## src/rtl/apb_master_transfer_fsm_if.sv

```systemverilog
// Request/response handshake and APB pin bundle for the APB4 transfer FSM.
// The master modport is the requester's view; the slave modport is the view of the stimulus/BFM side.
interface apb_master_transfer_fsm_if #(
    parameter int ADDR_WIDTH   = 32,
    parameter int DATA_WIDTH   = 32,
    parameter int NO_OF_SLAVES = 1
);
    localparam int SEL_W  = (NO_OF_SLAVES > 1) ? $clog2(NO_OF_SLAVES) : 1;
    localparam int STRB_W = DATA_WIDTH / 8;

    // request channel
    logic                    req_valid;
    logic                    req_ready;
    logic [ADDR_WIDTH-1:0]   req_addr;
    logic                    req_write;
    logic [DATA_WIDTH-1:0]   req_wdata;
    logic [STRB_W-1:0]       req_strb;
    logic [2:0]              req_prot;
    logic [SEL_W-1:0]        req_sel;

    // response channel
    logic                    rsp_valid;
    logic                    rsp_ready;
    logic [DATA_WIDTH-1:0]   rsp_rdata;
    logic                    rsp_slverr;
    logic                    rsp_timeout;

    // APB pins
    logic [NO_OF_SLAVES-1:0] psel;
    logic                    penable;
    logic [ADDR_WIDTH-1:0]   paddr;
    logic                    pwrite;
    logic [DATA_WIDTH-1:0]   pwdata;
    logic [STRB_W-1:0]       pstrb;
    logic [2:0]              pprot;
    logic                    pready;
    logic [DATA_WIDTH-1:0]   prdata;
    logic                    pslverr;

    modport master (
        input  req_valid, req_addr, req_write, req_wdata, req_strb, req_prot, req_sel,
        output req_ready,
        output rsp_valid, rsp_rdata, rsp_slverr, rsp_timeout,
        input  rsp_ready,
        output psel, penable, paddr, pwrite, pwdata, pstrb, pprot,
        input  pready, prdata, pslverr
    );

    modport slave (
        output req_valid, req_addr, req_write, req_wdata, req_strb, req_prot, req_sel,
        input  req_ready,
        input  rsp_valid, rsp_rdata, rsp_slverr, rsp_timeout,
        output rsp_ready,
        input  psel, penable, paddr, pwrite, pwdata, pstrb, pprot,
        output pready, prdata, pslverr
    );
endinterface

```

## src/rtl/apb_master_transfer_fsm.sv

```systemverilog
// APB4 requester: turns one accepted valid/ready request into one APB transfer
// (with wait states, PREADY timeout and slave-select decode) and returns a held response.
module apb_master_transfer_fsm #(
    parameter int ADDR_WIDTH     = 32,
    parameter int DATA_WIDTH     = 32,
    parameter int NO_OF_SLAVES   = 1,
    parameter int TIMEOUT_CYCLES = 16
) (
    input  logic                      pclk,
    input  logic                      preset,
    apb_master_transfer_fsm_if.master bus
);
    localparam int SEL_W  = (NO_OF_SLAVES > 1) ? $clog2(NO_OF_SLAVES) : 1;
    localparam int STRB_W = DATA_WIDTH / 8;
    localparam int CNT_W  = $clog2(TIMEOUT_CYCLES) + 1;

    typedef enum logic [1:0] {
        IDLE   = 2'd0,
        SETUP  = 2'd1,
        ACCESS = 2'd2,
        RESP   = 2'd3
    } state_t;

    typedef struct packed {
        logic                  valid;
        logic [DATA_WIDTH-1:0] rdata;
        logic                  slverr;
        logic                  timeout;
    } rsp_t;

    state_t                  state;
    rsp_t                    rsp_q;
    logic [CNT_W-1:0]        wait_cnt;
    logic                    req_ready_q;
    logic [NO_OF_SLAVES-1:0] psel_q;
    logic                    penable_q;
    logic [ADDR_WIDTH-1:0]   paddr_q;
    logic                    pwrite_q;
    logic [DATA_WIDTH-1:0]   pwdata_q;
    logic [STRB_W-1:0]       pstrb_q;
    logic [2:0]              pprot_q;

    logic sel_ok;
    logic accept;
    logic timeout_hit;

    assign sel_ok      = int'(bus.req_sel) < NO_OF_SLAVES;
    assign accept      = bus.req_valid && req_ready_q;
    // pready has priority: a completion in the last allowed cycle is not an abort
    assign timeout_hit = (TIMEOUT_CYCLES > 0) && (wait_cnt == CNT_W'(TIMEOUT_CYCLES - 1));

    always_ff @(posedge pclk or posedge preset) begin
        if (preset) begin
            state       <= IDLE;
            rsp_q       <= '0;
            wait_cnt    <= '0;
            req_ready_q <= 1'b0;
            psel_q      <= '0;
            penable_q   <= 1'b0;
            paddr_q     <= '0;
            pwrite_q    <= 1'b0;
            pwdata_q    <= '0;
            pstrb_q     <= '0;
            pprot_q     <= '0;
        end else begin
            case (state)
                IDLE: begin
                    req_ready_q <= 1'b1;
                    if (accept) begin
                        req_ready_q <= 1'b0;
                        paddr_q     <= bus.req_addr;
                        pwrite_q    <= bus.req_write;
                        pprot_q     <= bus.req_prot;
                        if (sel_ok) begin
                            state    <= SETUP;
                            psel_q   <= NO_OF_SLAVES'(1) << bus.req_sel;
                            pwdata_q <= bus.req_write ? bus.req_wdata : '0;
                            pstrb_q  <= bus.req_write ? bus.req_strb  : '0;
                        end else begin
                            // undecodable target: error straight back, bus untouched
                            state <= RESP;
                            rsp_q <= '{valid: 1'b1, rdata: '0, slverr: 1'b1, timeout: 1'b0};
                        end
                    end
                end

                SETUP: begin
                    state     <= ACCESS;
                    penable_q <= 1'b1;
                    wait_cnt  <= '0;
                end

                ACCESS: begin
                    if (bus.pready) begin
                        state     <= RESP;
                        psel_q    <= '0;
                        penable_q <= 1'b0;
                        pwdata_q  <= '0;
                        pstrb_q   <= '0;
                        rsp_q     <= '{valid:   1'b1,
                                       rdata:   (!pwrite_q && !bus.pslverr) ? bus.prdata : '0,
                                       slverr:  bus.pslverr,
                                       timeout: 1'b0};
                    end else if (timeout_hit) begin
                        state     <= RESP;
                        psel_q    <= '0;
                        penable_q <= 1'b0;
                        pwdata_q  <= '0;
                        pstrb_q   <= '0;
                        rsp_q     <= '{valid: 1'b1, rdata: '0, slverr: 1'b1, timeout: 1'b1};
                    end else begin
                        wait_cnt <= wait_cnt + 1'b1;
                    end
                end

                RESP: begin
                    if (bus.rsp_ready) begin
                        state       <= IDLE;
                        rsp_q       <= '0;
                        req_ready_q <= 1'b1;
                    end
                end

                default: state <= IDLE;
            endcase
        end
    end

    assign bus.req_ready   = req_ready_q;
    assign bus.rsp_valid   = rsp_q.valid;
    assign bus.rsp_rdata   = rsp_q.rdata;
    assign bus.rsp_slverr  = rsp_q.slverr;
    assign bus.rsp_timeout = rsp_q.timeout;
    assign bus.psel        = psel_q;
    assign bus.penable     = penable_q;
    assign bus.paddr       = paddr_q;
    assign bus.pwrite      = pwrite_q;
    assign bus.pwdata      = pwdata_q;
    assign bus.pstrb       = pstrb_q;
    assign bus.pprot       = pprot_q;
endmodule

```

## src/flat_wrapper.sv

```systemverilog
// flat-port wrapper written by rule: the top's interface ports become plain ports
module apb_master_transfer_fsm_flat 
#(
    parameter int ADDR_WIDTH     = 32,
    parameter int DATA_WIDTH     = 32,
    parameter int NO_OF_SLAVES   = 1,
    parameter int TIMEOUT_CYCLES = 16
)
  (pclk, preset, bus_req_valid, bus_req_addr, bus_req_write, bus_req_wdata, bus_req_strb, bus_req_prot, bus_req_sel, bus_req_ready, bus_rsp_valid, bus_rsp_rdata, bus_rsp_slverr, bus_rsp_timeout, bus_rsp_ready, bus_psel, bus_penable, bus_paddr, bus_pwrite, bus_pwdata, bus_pstrb, bus_pprot, bus_pready, bus_prdata, bus_pslverr);
  apb_master_transfer_fsm_if #(.ADDR_WIDTH(ADDR_WIDTH), .DATA_WIDTH(DATA_WIDTH), .NO_OF_SLAVES(NO_OF_SLAVES)) bus_i ();
  input  logic pclk;
  input  logic preset;
  input wire logic [$bits(bus_i.req_valid)-1:0] bus_req_valid;
  input wire logic [$bits(bus_i.req_addr)-1:0] bus_req_addr;
  input wire logic [$bits(bus_i.req_write)-1:0] bus_req_write;
  input wire logic [$bits(bus_i.req_wdata)-1:0] bus_req_wdata;
  input wire logic [$bits(bus_i.req_strb)-1:0] bus_req_strb;
  input wire logic [$bits(bus_i.req_prot)-1:0] bus_req_prot;
  input wire logic [$bits(bus_i.req_sel)-1:0] bus_req_sel;
  output wire logic [$bits(bus_i.req_ready)-1:0] bus_req_ready;
  output wire logic [$bits(bus_i.rsp_valid)-1:0] bus_rsp_valid;
  output wire logic [$bits(bus_i.rsp_rdata)-1:0] bus_rsp_rdata;
  output wire logic [$bits(bus_i.rsp_slverr)-1:0] bus_rsp_slverr;
  output wire logic [$bits(bus_i.rsp_timeout)-1:0] bus_rsp_timeout;
  input wire logic [$bits(bus_i.rsp_ready)-1:0] bus_rsp_ready;
  output wire logic [$bits(bus_i.psel)-1:0] bus_psel;
  output wire logic [$bits(bus_i.penable)-1:0] bus_penable;
  output wire logic [$bits(bus_i.paddr)-1:0] bus_paddr;
  output wire logic [$bits(bus_i.pwrite)-1:0] bus_pwrite;
  output wire logic [$bits(bus_i.pwdata)-1:0] bus_pwdata;
  output wire logic [$bits(bus_i.pstrb)-1:0] bus_pstrb;
  output wire logic [$bits(bus_i.pprot)-1:0] bus_pprot;
  input wire logic [$bits(bus_i.pready)-1:0] bus_pready;
  input wire logic [$bits(bus_i.prdata)-1:0] bus_prdata;
  input wire logic [$bits(bus_i.pslverr)-1:0] bus_pslverr;
  assign bus_i.req_valid = bus_req_valid;
  assign bus_i.req_addr = bus_req_addr;
  assign bus_i.req_write = bus_req_write;
  assign bus_i.req_wdata = bus_req_wdata;
  assign bus_i.req_strb = bus_req_strb;
  assign bus_i.req_prot = bus_req_prot;
  assign bus_i.req_sel = bus_req_sel;
  assign bus_req_ready = bus_i.req_ready;
  assign bus_rsp_valid = bus_i.rsp_valid;
  assign bus_rsp_rdata = bus_i.rsp_rdata;
  assign bus_rsp_slverr = bus_i.rsp_slverr;
  assign bus_rsp_timeout = bus_i.rsp_timeout;
  assign bus_i.rsp_ready = bus_rsp_ready;
  assign bus_psel = bus_i.psel;
  assign bus_penable = bus_i.penable;
  assign bus_paddr = bus_i.paddr;
  assign bus_pwrite = bus_i.pwrite;
  assign bus_pwdata = bus_i.pwdata;
  assign bus_pstrb = bus_i.pstrb;
  assign bus_pprot = bus_i.pprot;
  assign bus_i.pready = bus_pready;
  assign bus_i.prdata = bus_prdata;
  assign bus_i.pslverr = bus_pslverr;
  apb_master_transfer_fsm #(.ADDR_WIDTH(ADDR_WIDTH), .DATA_WIDTH(DATA_WIDTH), .NO_OF_SLAVES(NO_OF_SLAVES), .TIMEOUT_CYCLES(TIMEOUT_CYCLES)) u_core (.pclk(pclk), .preset(preset), .bus(bus_i));
endmodule
```

## config.mk

```make
export PLATFORM = asap7
export DESIGN_NAME = apb_master_transfer_fsm_flat
export DESIGN_NICKNAME = d
export VERILOG_FILES = /design/src/rtl/apb_master_transfer_fsm_if.sv /design/src/rtl/apb_master_transfer_fsm.sv /design/src/flat_wrapper.sv
export SDC_FILE = /design/constraint.sdc
export NUM_CORES = 1
export LEC_CHECK = 0
export BUFFER_PORTS_ARGS = -buffer_cell BUFx4_ASAP7_75t_R
export CORE_AREA = 1.5 1.5 17.8 21.3
export CORNER = WC
export CTS_CLUSTER_DIAMETER = 40
export DETAILED_ROUTE_END_ITERATION = 7
export DIE_AREA = 0 0 19.3 22.8
export GPL_ROUTABILITY_DRIVEN = 0
export HOLD_SLACK_MARGIN = 8.0
export PLACE_DENSITY = 0.44
export SLEW_MARGIN = 20
export SYNTH_ARGS = -nofsm -noshare
export SYNTH_HDL_FRONTEND = slang
export SYNTH_SLANG_ARGS = --single-unit
export TNS_END_PERCENT = 20
```

## constraint.sdc

```tcl
# times in ps, capacitances in fF
create_clock -name pclk -period 1477 [get_ports pclk]
set_input_delay 369.25 -clock pclk [delete_from_list [all_inputs] [get_ports pclk]]
set_output_delay 369.25 -clock pclk [all_outputs]
set_load 5 [all_outputs]
```

==> results by group, run 1 <==
Outcome
  • Status: complete, no violations

Run
  • Max-Cap Viols: 0

Clock network
  • Cts bufs inserted: 17
  • CTS tree: built
  • Post-CTS Resized: 0
  • Post CTS Setup Buffer Count: 0
  • Max clock buf depth: 2
  • Clock transition at path regs: 21 ps
  • Root cell of the clock tree: BUFx4
  • Hold buffers post-CTS: 0
  • H-tree levels: 4
  • Clk sinks: 117
  • Clock Latency Late Sink: 123 ps

Route
  • Via density: 5.611
  • Per-cell routed wire length: 2.053 um
  • Via count: 5504
  • DR DRC count: 0
  • DRT M2 WL: 752 um
  • Post-route ant nets: 0
  • Pre-antenna DRT Iters: 3
  • Routed wl M3: 856 um
  • Drt total wl: 2014 um
  • Initial DRC count: 78
  • WL M4: 189 um

Worst setup path
  • Worst path most repeated cell: AOI21x1
  • Reg2Reg Setup Slack: 751 ps
  • Delay-heaviest family, CP: compound AO/OA/AOI/OAI gates
  • Worst-path cell chain: BUFx4, INVx1, AND3x2, AO211x2, BUFx5, AOI21x1, AOI21x1
  • Crit path DAT: 866 ps
  • CP Capture Type: flop
  • Critical path class: input pin to flop
  • CP Buf/Inv Count: 3
  • CP peak stage delay: 134 ps
  • CP startpoint kind: input pin
  • R2R cell count: 6
  • Critical path depth: 7
  • Worst-path fanout max: 47
  • Crit Reg-Reg Startpoint: u_core.state[1]$_DFFE_PP0P_
  • Crit-path slowest cell: AO211x2
  • RR Endpoint: u_core.bus.pwdata[4]$_DFFE_PP0P_
  • Worst path required time: 1552 ps

Global route
  • Global route total overflow: 0
  • Vias in the first global route: 5334
  • Largest net degree at the start of global routing: 73
  • M4 Use GR: 2.858%
  • GR Util M2: 11.61%
  • Most Crowded Layer GR: M2
  • GR Util All Layers: 5.628%
  • M3 GRT Util: 9.617%
  • First-pass GRT wire length: 3081 um

Pwr
  • Worst vdd ir: 1395 uV
  • Sw Ratio: 39.73%
  • Internal: 0.0002554 W
  • P_sw: 0.0001691 W
  • Combinational Power Share: 48.9%
  • Leak: 1193 nW
  • Reg power frac: 31.0%
  • PwrDens: 3775 nW/um^2
  • Clock power frac: 20.0%

Hold path
  • Hold WC Path Type: flop to flop
  • Worst Hold Endpoint: u_core.bus.pwdata[6]$_DFFE_PP0P_
  • Hold path start: u_core.bus.pwdata[6]$_DFFE_PP0P_
  • Hold depth: 1

Cells and area
  • ANT cells: 0
  • Final Net Count: 936
  • FILL cells: 1573
  • Final std cells w/o fill: 981
  • Core Util, Final: 35.69%
  • Post-route cell area: 112.8 sq um
  • Share of cells above drive strength 1: 40.26%
  • Layout area overhead: 43.22%

Floorplanning
  • Die H: 22.80 um
  • Die ar.: 440.0 sq um
  • Initial Utilization: 24.92%
  • Row count: 72
  • DIE WIDTH: 19.30 um
  • Core area: 316.0 sq um
  • Ports: 221

Logic synthesis
  • Synthesized area: 78.73 sq um
  • Synth cell types: 29
  • Synthesized flop and latch total: 117
  • Sequential cell area fraction in the yosys report: 56.33%
  • Syn Inst Count: 495
  • Synthesized area per cell: 0.1591 sq um
  • Syn. warnings: 1

Timing
  • Final min period: 790.9 ps
  • Worst Max-Slew Pin Slew: 238.1 ps
  • Final Skew: 8.934 ps
  • RSZ-0062 raised after global routing: false
  • Setup violators final: 0
  • Hold_ws: 83.47 ps
  • Setup TNS: 0 ps
  • Slew Viols, Final: 0
  • Final hold violation count: 0
  • Tcrit/Tclk final: 53.55%
  • Rel. slew slack: 25.60%
  • Fmax: 1264 MHz

Placement
  • Cells after DPL: 949
  • I/O Buffers: 220
  • DP Area: 107.1 sq um
  • DP Wirelength: 1520 um
-- worst register-to-register path, delay by kind of cell, from the launching register on --
family | cells | stage delay [ps]
buf+inv | 2 | 214
compound gates | 3 | 240
simple gates | 1 | 75
flops | 1 | 157
-- cells in the final DEF (no fill, tap or decap), drive strengths merged --
cell type  Yosys  routed
OAI22          1       1
XOR2           1       1
OR4            2       2
AOI21         75      75
AND5           1       1
OA21          39      39
NOR2           3       3
NOR3           1       1
DFFASRHQN    117     117
TIEHI          1     117
OA211          2       2
AO22          32      32
INV          121     126
NAND2         42      42
AND2           3       3
AOI22          1       1
BUF           31     252
OR3            3       3
OR2            1       1
AO211          2       2
AO32           2       2
OAI21          1       1
AO21           8       8
AND3           5       5
-- power by group through the flow --
stage          clock network [W]  registers [W]  logic [W]
2_1_floorplan                  0       0.000129   0.000163
3_3_place_gp                   0       0.000134   0.000210
3_5_place_dp                   0       0.000133   0.000211
4_1_cts                0.0000878       0.000132   0.000211
5_1_grt                0.0000907       0.000134   0.000220
6_report               0.0000853       0.000132   0.000208
-- cell usage after synthesis --
cell type    count  share of area (%)
AO32x1           2               0.30
AND3x1           4               0.44
NOR2x1           3               0.33
BUFx2           10               0.93
BUFx6f           8                1.5
AND3x2           1               0.13
AO22x2          30                5.6
AOI22x1          1               0.19
OA211x2          2               0.30
AO22x1           2               0.33
AO21x1           8               0.89
INVx1          121                6.7
OAI21x1          1               0.15
OA21x2          39                5.1
OAI22x1          1               0.19
OR2x6            1               0.22
AND2x2           3               0.33
NOR3x1           1               0.20
AOI21x1         75                 11
DFFASRHQNx1    117                 56
AND5x1           1               0.15
XOR2x2           1               0.20
BUFx3            8               0.89
OR3x1            3               0.33
OR4x1            2               0.26
AO211x2          2               0.59
NAND2x1         42                4.7
BUFx12f          5                1.7
TIEHIx1          1              0.056
-- registers in the layout, indices dropped and copies added (netlist names) --
| signal | count |
|---|---|
| u_core.bus.rsp_slverr | 1 |
| u_core.bus.pprot | 3 |
| u_core.bus.pwrite | 1 |
| u_core.bus.rsp_timeout | 1 |
| u_core.bus.pstrb | 4 |
| u_core.bus.pwdata | 32 |
| u_core.bus.req_ready | 1 |
| u_core.bus.rsp_valid | 1 |
| u_core.bus.rsp_rdata | 32 |
| u_core.state | 2 |
| u_core.bus.psel | 1 |
| u_core.bus.paddr | 32 |
| u_core.wait_cnt | 5 |
| u_core.bus.penable | 1 |
-- cells by family after synthesis --
group | after synthesis | synth area share (%)
buffers and inverters | 152 | 11.69
DFF | 117 | 56.33
other | 1 | 0.05556
and+or+nand+nor | 61 | 7.074
AOI/OAI and AO/OA | 163 | 24.65
xor gates and xnor gates | 1 | 0.2037
-- cell type report --
type                       instances  area, sq um  share of cell area [%]
sequential                       117        44.35                   39.33
multi-input combinational        225        25.14                   22.29
timing repair buffer             226        23.27                   20.64
inverter                         121        5.336                   4.732
tie                              117        5.118                   4.538
clock buffer                      26        4.957                   4.396
tap                              144        4.199                   3.724
clock inverter                     5       0.3937                  0.3491
-- worst max path at each step --
stage	from	end	slack, ps
final	bus_pready	u_core.bus.pwdata[4]$_DFFE_PP0P_	686
after global routing	bus_pready	u_core.bus.pwdata[1]$_DFFE_PP0P_	678
after CTS	bus_pready	u_core.bus.pwdata[4]$_DFFE_PP0P_	710
after detailed placement	bus_pready	u_core.bus.pwdata[7]$_DFFE_PP0P_	580
after global placement	bus_pready	u_core.bus.pwdata[7]$_DFFE_PP0P_	590
after floorplan	preset	u_core.bus.paddr[0]$_DFFE_PP0P_	555
-- layer usage --
layer  vias to the layer above  share of wire, %
M1                        2106                 -
M2                        2951                37
M3                         293                43
M4                         152               9.4
M5                           2                11
M6                           0                 0
M7                           -                 0
-- per-stage QoR --
step / setup WS [ps] / total power (W)
detailed placement: 580.4 / 0.0003445
floorplan: 554.5 / 0.0002923
finish: 686.1 / 0.0004257
global route: 678.1 / 0.0004447
CTS: 709.8 / 0.0004313
global placement: 589.5 / 0.0003443
No activity file was read; power rests on OpenSTA's default activity.
==> run 2: changes to the inputs <==
==> constraint.sdc (replaced) <==
# times in ps, capacitances in fF
create_clock -name pclk -period 780 [get_ports pclk]
set_input_delay 195 -clock pclk [delete_from_list [all_inputs] [get_ports pclk]]
set_output_delay 195 -clock pclk [all_outputs]
set_load 5 [all_outputs]
==> results by group, run 2 (synthesized netlist as in run 1, its figures left out) <==
Cells and area
  • ANT cells: 0 (unchanged)
  • Most frequent cells in the layout: 221 x BUFx4, 120 x INVx1, 117 x DFFASRHQNx1, 117 x TIEHIx1, 75 x AOI21x1
  • Final Net Count: 944 (+0.85%)
  • Reg area: 44.35 sq um (unchanged)
  • Footprint of the multi-input gates: 25.14 sq um (unchanged)
  • Final std cells w/o fill: 989 (+0.82%)
  • FILL cells: 1607 (+2.2%)
  • Share of cells above drive strength 1: 40.83% (+0.57 points)
  • Most common library cell in the layout ignoring fill and taps: BUFx4
  • Layout area overhead: 44.63%

Worst setup path
  • Delay-heaviest family, CP: buffers and inverters
  • CP Capture Type: flop
  • Worst-path fanout max: 20 (-57%)
  • CP Buf/Inv Count: 2 (-1)
  • CP peak stage delay: 150 ps (+16 ps)
  • Crit path DAT: 630 ps (-236 ps)
  • Worst-path cell chain: INVx1, OA21x2, BUFx3, AOI21x1, AOI21x1
  • Worst path most repeated cell: AOI21x1
  • CP startpoint kind: flop
  • Worst path required time: 864 ps (-688 ps)
  • Crit-path slowest cell: DFFASRHQNx1
  • Critical path class: flop to flop

Clock network
  • Clock transition at path regs: 21 ps (about the same)
  • Hold buffers post-CTS: 0 (unchanged)
  • Post CTS Setup Buffer Count: 0 (unchanged)
  • CTS tree: built
  • Max clock buf depth: 2 (unchanged)
  • H-tree levels: 4 (unchanged)
  • Root cell of the clock tree: BUFx4
  • Clk sinks: 117 (unchanged)
  • Clock Latency Late Sink: 123 ps (about the same)
  • Cts bufs inserted: 17 (unchanged)
  • Post-CTS Resized: 0 (unchanged)

Route
  • WL M4: 212 um (+12%)
  • DR DRC count: 0 (unchanged)
  • Drt total wl: 2042 um (+1.4%)
  • Pre-antenna DRT Iters: 2 (-1)
  • Post-route ant nets: 0 (unchanged)
  • Initial DRC count: 71 (-9.0%)
  • Via density: 5.636 (+0.45%)
  • DRT M2 WL: 761 um (+1.2%)
  • Routed wl M3: 861 um (+0.58%)
  • Via count: 5574 (+1.3%)
  • Per-cell routed wire length: 2.065 um (+0.57%)

Timing
  • Final min period: 545.8 ps
  • Slew Viols, Final: 0 (unchanged)
  • Final Skew: 7.887 ps (-1.047 ps)
  • Fmax: 1832 MHz
  • Worst Max-Slew Pin Slew: 204.7 ps (-33.39 ps)
  • Setup violators final: 0 (unchanged)
  • Tcrit/Tclk final: 69.97%
  • Setup TNS: 0 ps (unchanged)
  • RSZ-0062 raised after global routing: false
  • Final hold violation count: 0 (unchanged)
  • Final WS setup: 234.2 ps (-451.8 ps)
  • Rel. slew slack: 36.04% (+10 points)

Floorplanning
  • Initial Utilization: 24.92% (unchanged)
  • Die ar.: 440.0 sq um (unchanged)
  • DIE WIDTH: 19.30 um (unchanged)
  • Ports: 221 (unchanged)
  • Core area: 316.0 sq um (unchanged)
  • Die H: 22.80 um (unchanged)
  • Row count: 72 (unchanged)

Global route
  • First-pass GRT wire length: 3091 um (+0.32%)
  • Largest net degree at the start of global routing: 73 (unchanged)
  • Vias in the first global route: 5198 (-2.5%)
  • M4 Use GR: 3.294% (+0.44 points)
  • Global route total overflow: 0 (unchanged)
  • Most Crowded Layer GR: M2
  • M3 GRT Util: 9.683% (+0.066 points)
  • GR Util All Layers: 5.705% (+0.077 points)
  • GR Util M2: 11.65% (+0.033 points)

Pwr
  • Combinational Power Share: 50.0% (+1.1 points)
  • Leak: 1218 nW (+2.1%)
  • Internal: 0.0004754 W (+86%)
  • P_sw: 0.0003223 W (+91%)
  • PwrDens: 7016 nW/um^2 (+86%)
  • Worst vdd ir: 2811 uV (+100%)
  • Clock power frac: 18.9% (-1.1 points)
  • Sw Ratio: 40.34% (+0.61 points)
  • Reg power frac: 31.1% (about the same)

Outcome
  • Status: complete, no violations

Placement
  • I/O Buffers: 220 (unchanged)
  • Cells after DPL: 954 (+0.53%)
  • DP Wirelength: 1569 um (+3.2%)
  • Placement Setup Slack: 190.6 ps (-389.9 ps)

Hold path
  • Hold WC Path Type: flop to flop

Run
  • Max-Cap Viols: 0 (unchanged)
-- run 2: area by class of cell --
class | instances | area share [%]
Multi-Input combinational cell | 225 | 22.07
Tie cell | 117 | 4.494
Sequential cell | 117 | 38.95
Tap cell | 144 | 3.688
Timing Repair Buffer | 234 | 21.75
Inverter | 121 | 4.686
Clock inverter | 7 | 0.4738
Clock buffer | 24 | 3.880
-- run 2: power groups by stage --
stage                     Clock (W)  Sequential (W)  Combinational [W]
after global placement            0        0.000251           0.000402
after detailed placement          0        0.000251           0.000403
after floorplan                   0        0.000245           0.000308
after global routing       0.000161        0.000253           0.000422
final                      0.000151        0.000248           0.000400
after CTS                  0.000155        0.000249           0.000403
-- run 2: path summary, 6_finish.rpt --
check | from | end | slack (ps) | cells past startpoint
max reg2reg | u_core.state[0]$_DFFE_PP0P_ | u_core.bus.pstrb[3]$_DFFE_PP0P_ | 234 | 5
min reg2reg | u_core.bus.pwdata[31]$_DFFE_PP0P_ | u_core.bus.pwdata[31]$_DFFE_PP0P_ | 83 | 1
min | u_core.bus.pwdata[31]$_DFFE_PP0P_ | u_core.bus.pwdata[31]$_DFFE_PP0P_ | 83 | 1
min in group asynchronous | preset | u_core.bus.pwdata[20]$_DFFE_PP0P_ | 97 | 2
max | u_core.state[0]$_DFFE_PP0P_ | u_core.bus.pstrb[3]$_DFFE_PP0P_ | 234 | 5
max in group asynchronous | preset | u_core.bus.paddr[30]$_DFFE_PP0P_ | 522 | 4
-- run 2: worst reg2reg max path, stage by stage (launching register included) --
cell and delay [ps]:
DFFASRHQNx1 150, INVx1 80, OA21x2 118, BUFx3 104, AOI21x1 31, AOI21x1 25
-- run 2: routing by layer --
layer	share of wire, %	up-vias
M1	-	2122
M2	37	2976
M3	42	315
M4	10	157
M5	10	2
M6	0	2
M7	0	-
-- run 2: stage by stage --
| step | utilization (%) | instance area [sq um] | total power, W | hold WS, ps |
|---|---|---|---|---|
| after floorplan | - | 83.81 | 0.0005528 | 80.63 |
| after global placement | 34.08 | 107.7 | 0.0006536 | 83.53 |
| after detailed placement | 34.08 | 107.7 | 0.0006541 | 83.99 |
| after CTS | 35.65 | 112.6 | 0.0008076 | 83.97 |
| after global routing | 36.04 | 113.9 | 0.0008351 | 86.02 |
| final | 36.04 | 113.9 | 0.0007989 | 83.06 |
==> run 3: changes to the inputs <==
--- a/config.mk
+++ b/config.mk
@@ -13,7 +13,7 @@
 export DIE_AREA = 0 0 19.3 22.8
 export GPL_ROUTABILITY_DRIVEN = 0
 export HOLD_SLACK_MARGIN = 8.0
-export PLACE_DENSITY = 0.44
+export PLACE_DENSITY = 0.45
 export SLEW_MARGIN = 20
 export SYNTH_ARGS = -nofsm -noshare
 export SYNTH_HDL_FRONTEND = slang
==> constraint.sdc (replaced) <==
# times in ps, capacitances in fF
create_clock -name pclk -period 470 [get_ports pclk]
set_input_delay 117.5 -clock pclk [delete_from_list [all_inputs] [get_ports pclk]]
set_output_delay 117.5 -clock pclk [all_outputs]
set_load 5 [all_outputs]
==> results by group, run 3 (synthesized netlist as in run 1, its figures left out) <==
Outcome
  • Status: complete, no violations

Worst setup path
  • CP peak stage delay: 111 ps (-39 ps)
  • Worst path required time: 353 ps (-512 ps)
  • Crit-path slowest cell: DFFASRHQNx1
  • CP startpoint kind: flop
  • Worst-path fanout max: 5 (-75%)
  • Critical path class: flop to primary output
  • Worst-path cell chain: INVx1, BUFx4
  • Crit path DAT: 313 ps (-317 ps)
  • R2R cell count: 6 (+1)
  • CP Buf/Inv Count: 2 (unchanged)
  • Reg2Reg Setup Slack: 47 ps (-187 ps)
  • Delay-heaviest family, CP: flip-flops
  • CP Capture Type: primary output
  • Critical path depth: 2 (-3)

Cells and area
  • Core Util, Final: 36.37% (+0.34 points)
  • Reg area: 44.35 sq um (unchanged)
  • Layout area overhead: 45.98%
  • FILL cells: 1588 (-1.2%)
  • Final Net Count: 959 (+1.6%)
  • Most common library cell in the layout ignoring fill and taps: BUFx4
  • Footprint of the multi-input gates: 25.14 sq um (unchanged)
  • Share of cells above drive strength 1: 41.86% (+1.0 points)
  • Most frequent cells in the layout: 221 x BUFx4, 120 x INVx1, 117 x DFFASRHQNx1, 117 x TIEHIx1, 75 x AOI21x1
  • ANT cells: 0 (unchanged)

Timing
  • Final Skew: 8.863 ps (+0.9758 ps)
  • Tcrit/Tclk final: 91.50%
  • Setup TNS: 0 ps (unchanged)
  • Setup violators final: 0 (unchanged)
  • Fmax: 2325 MHz
  • RSZ-0062 raised after global routing: false
  • Final min period: 430.0 ps
  • Slew Viols, Final: 0 (unchanged)
  • Final hold violation count: 0 (unchanged)
  • Rel. slew slack: 40.33% (+4.3 points)
  • Final WS setup: 39.95 ps (-194.3 ps)
  • Worst Max-Slew Pin Slew: 190.9 ps (-13.75 ps)

Clock network
  • CTS tree: built
  • Max clock buf depth: 2 (unchanged)
  • Hold buffers post-CTS: 0 (unchanged)
  • Clk sinks: 117 (unchanged)
  • Post-CTS Resized: 0 (unchanged)
  • H-tree levels: 4 (unchanged)
  • Cts bufs inserted: 17 (unchanged)
  • Clock Latency Late Sink: 124 ps (about the same)
  • Post CTS Setup Buffer Count: 0 (unchanged)
  • Clock transition at path regs: 23 ps (+2 ps)
  • Root cell of the clock tree: BUFx4

Route
  • Post-route ant nets: 0 (unchanged)
  • Drt total wl: 2080 um (+1.9%)
  • Initial DRC count: 113 (+59%)
  • DR DRC count: 0 (unchanged)
  • Pre-antenna DRT Iters: 2 (unchanged)
  • Via density: 5.723 (+1.5%)
  • Per-cell routed wire length: 2.072 um (+0.34%)
  • Via count: 5746 (+3.1%)

Placement
  • Placement Setup Slack: 27.00 ps (-163.6 ps)
  • DP Wirelength: 1636 um (+4.3%)
  • I/O Buffers: 220 (unchanged)

Pwr
  • Leak: 1239 nW (+1.7%)
  • PwrDens: 11770 nW/um^2 (+68%)
  • Worst vdd ir: 5632 uV (+100%)

Global route
  • First-pass GRT wire length: 3151 um (+1.9%)
  • M4 Use GR: 2.929% (-0.37 points)
  • Global route total overflow: 0 (unchanged)
  • GR Util All Layers: 5.812% (+0.11 points)
  • Vias in the first global route: 5396 (+3.8%)
  • Largest net degree at the start of global routing: 58 (-21%)
  • GR Util M2: 12.41% (+0.77 points)
  • Most Crowded Layer GR: M2
  • M3 GRT Util: 9.716% (+0.033 points)

Hold path
  • Hold depth: 3 (+2)
  • Hold WC Path Type: input pin to flop

Run
  • Max-Cap Viols: 0 (unchanged)

Floorplanning
  • Die ar.: 440.0 sq um (unchanged)
  • Row count: 72 (unchanged)
  • Initial Utilization: 24.92% (unchanged)
  • Ports: 221 (unchanged)
  • DIE WIDTH: 19.30 um (unchanged)
  • Core area: 316.0 sq um (unchanged)
  • Die H: 22.80 um (unchanged)
run 3: changes by cell type in the layout (fill, tap and decap cells not counted):
cell / change
BUFx6f: +6
BUFx2: +5
BUFx12f: -1
BUFx5: +1
BUFx16f: -3
BUFx8: -1
INVx5: +1
BUFx3: +7
INVx3: -3
BUFx10: +3
run 3: tightest hold or removal path: cells and delay by family:
kind | cells | cell delay (ps)
buffers and inverters | 1 | 34
AO/OA/AOI/OAI | 2 | 29
run 3: layout make-up:
type	instances	area share, %
tap	144	3.653
clock buffer	26	4.224
multi-input combinational	225	21.87
tie	117	4.453
inverter	121	4.656
timing repair buffer	249	22.20
sequential	117	38.59
clock inverter	5	0.3552
run 3: power by group:
part | internal, W | leakage, nW | switching, W | total, W
Sequential | 0.000346 | 275 | 0.0000620 | 0.000408
Clock | 0.000169 | 105 | 0.0000973 | 0.000266
Combinational | 0.000296 | 859 | 0.000382 | 0.000679
Total | 0.000811 | 1240 | 0.000541 | 0.00135
run 3: final timing paths:
path                                                         from                           endpoint
worst max-delay path             u_core.bus.req_ready$_DFFE_PP0P_                      bus_req_ready
worst min-delay path                            bus_req_wdata[19]  u_core.bus.pwdata[19]$_DFFE_PP0P_
worst max register to register     u_core.wait_cnt[2]$_DFFE_PP0P_  u_core.bus.rsp_slverr$_DFFE_PP0P_
worst min register to register  u_core.bus.pwdata[11]$_DFFE_PP0P_  u_core.bus.pwdata[11]$_DFFE_PP0P_
max in group asynchronous                                  preset        u_core.state[1]$_DFFE_PP0P_
min in group asynchronous                                  preset  u_core.bus.pwdata[21]$_DFFE_PP0P_
run 3: through the flow:
stage,instances,area (sq um),hold slack (ps),total power [W]
floorplan,611,83.82,80.63,0.0009161
global placement,973,109.7,84.28,0.001099
detailed placement,973,109.7,84.46,0.001101
CTS,1004,114.9,29.05,0.001370
global route,1004,114.9,25.61,0.001409
finish,1004,114.9,34.12,0.001353
run 3: routing by layer:
metal	wire length (um)	part of all wire [%]
M7	0	0
M6	0	0
M4	191	9.2
M3	869	42
M5	215	10
M2	804	39
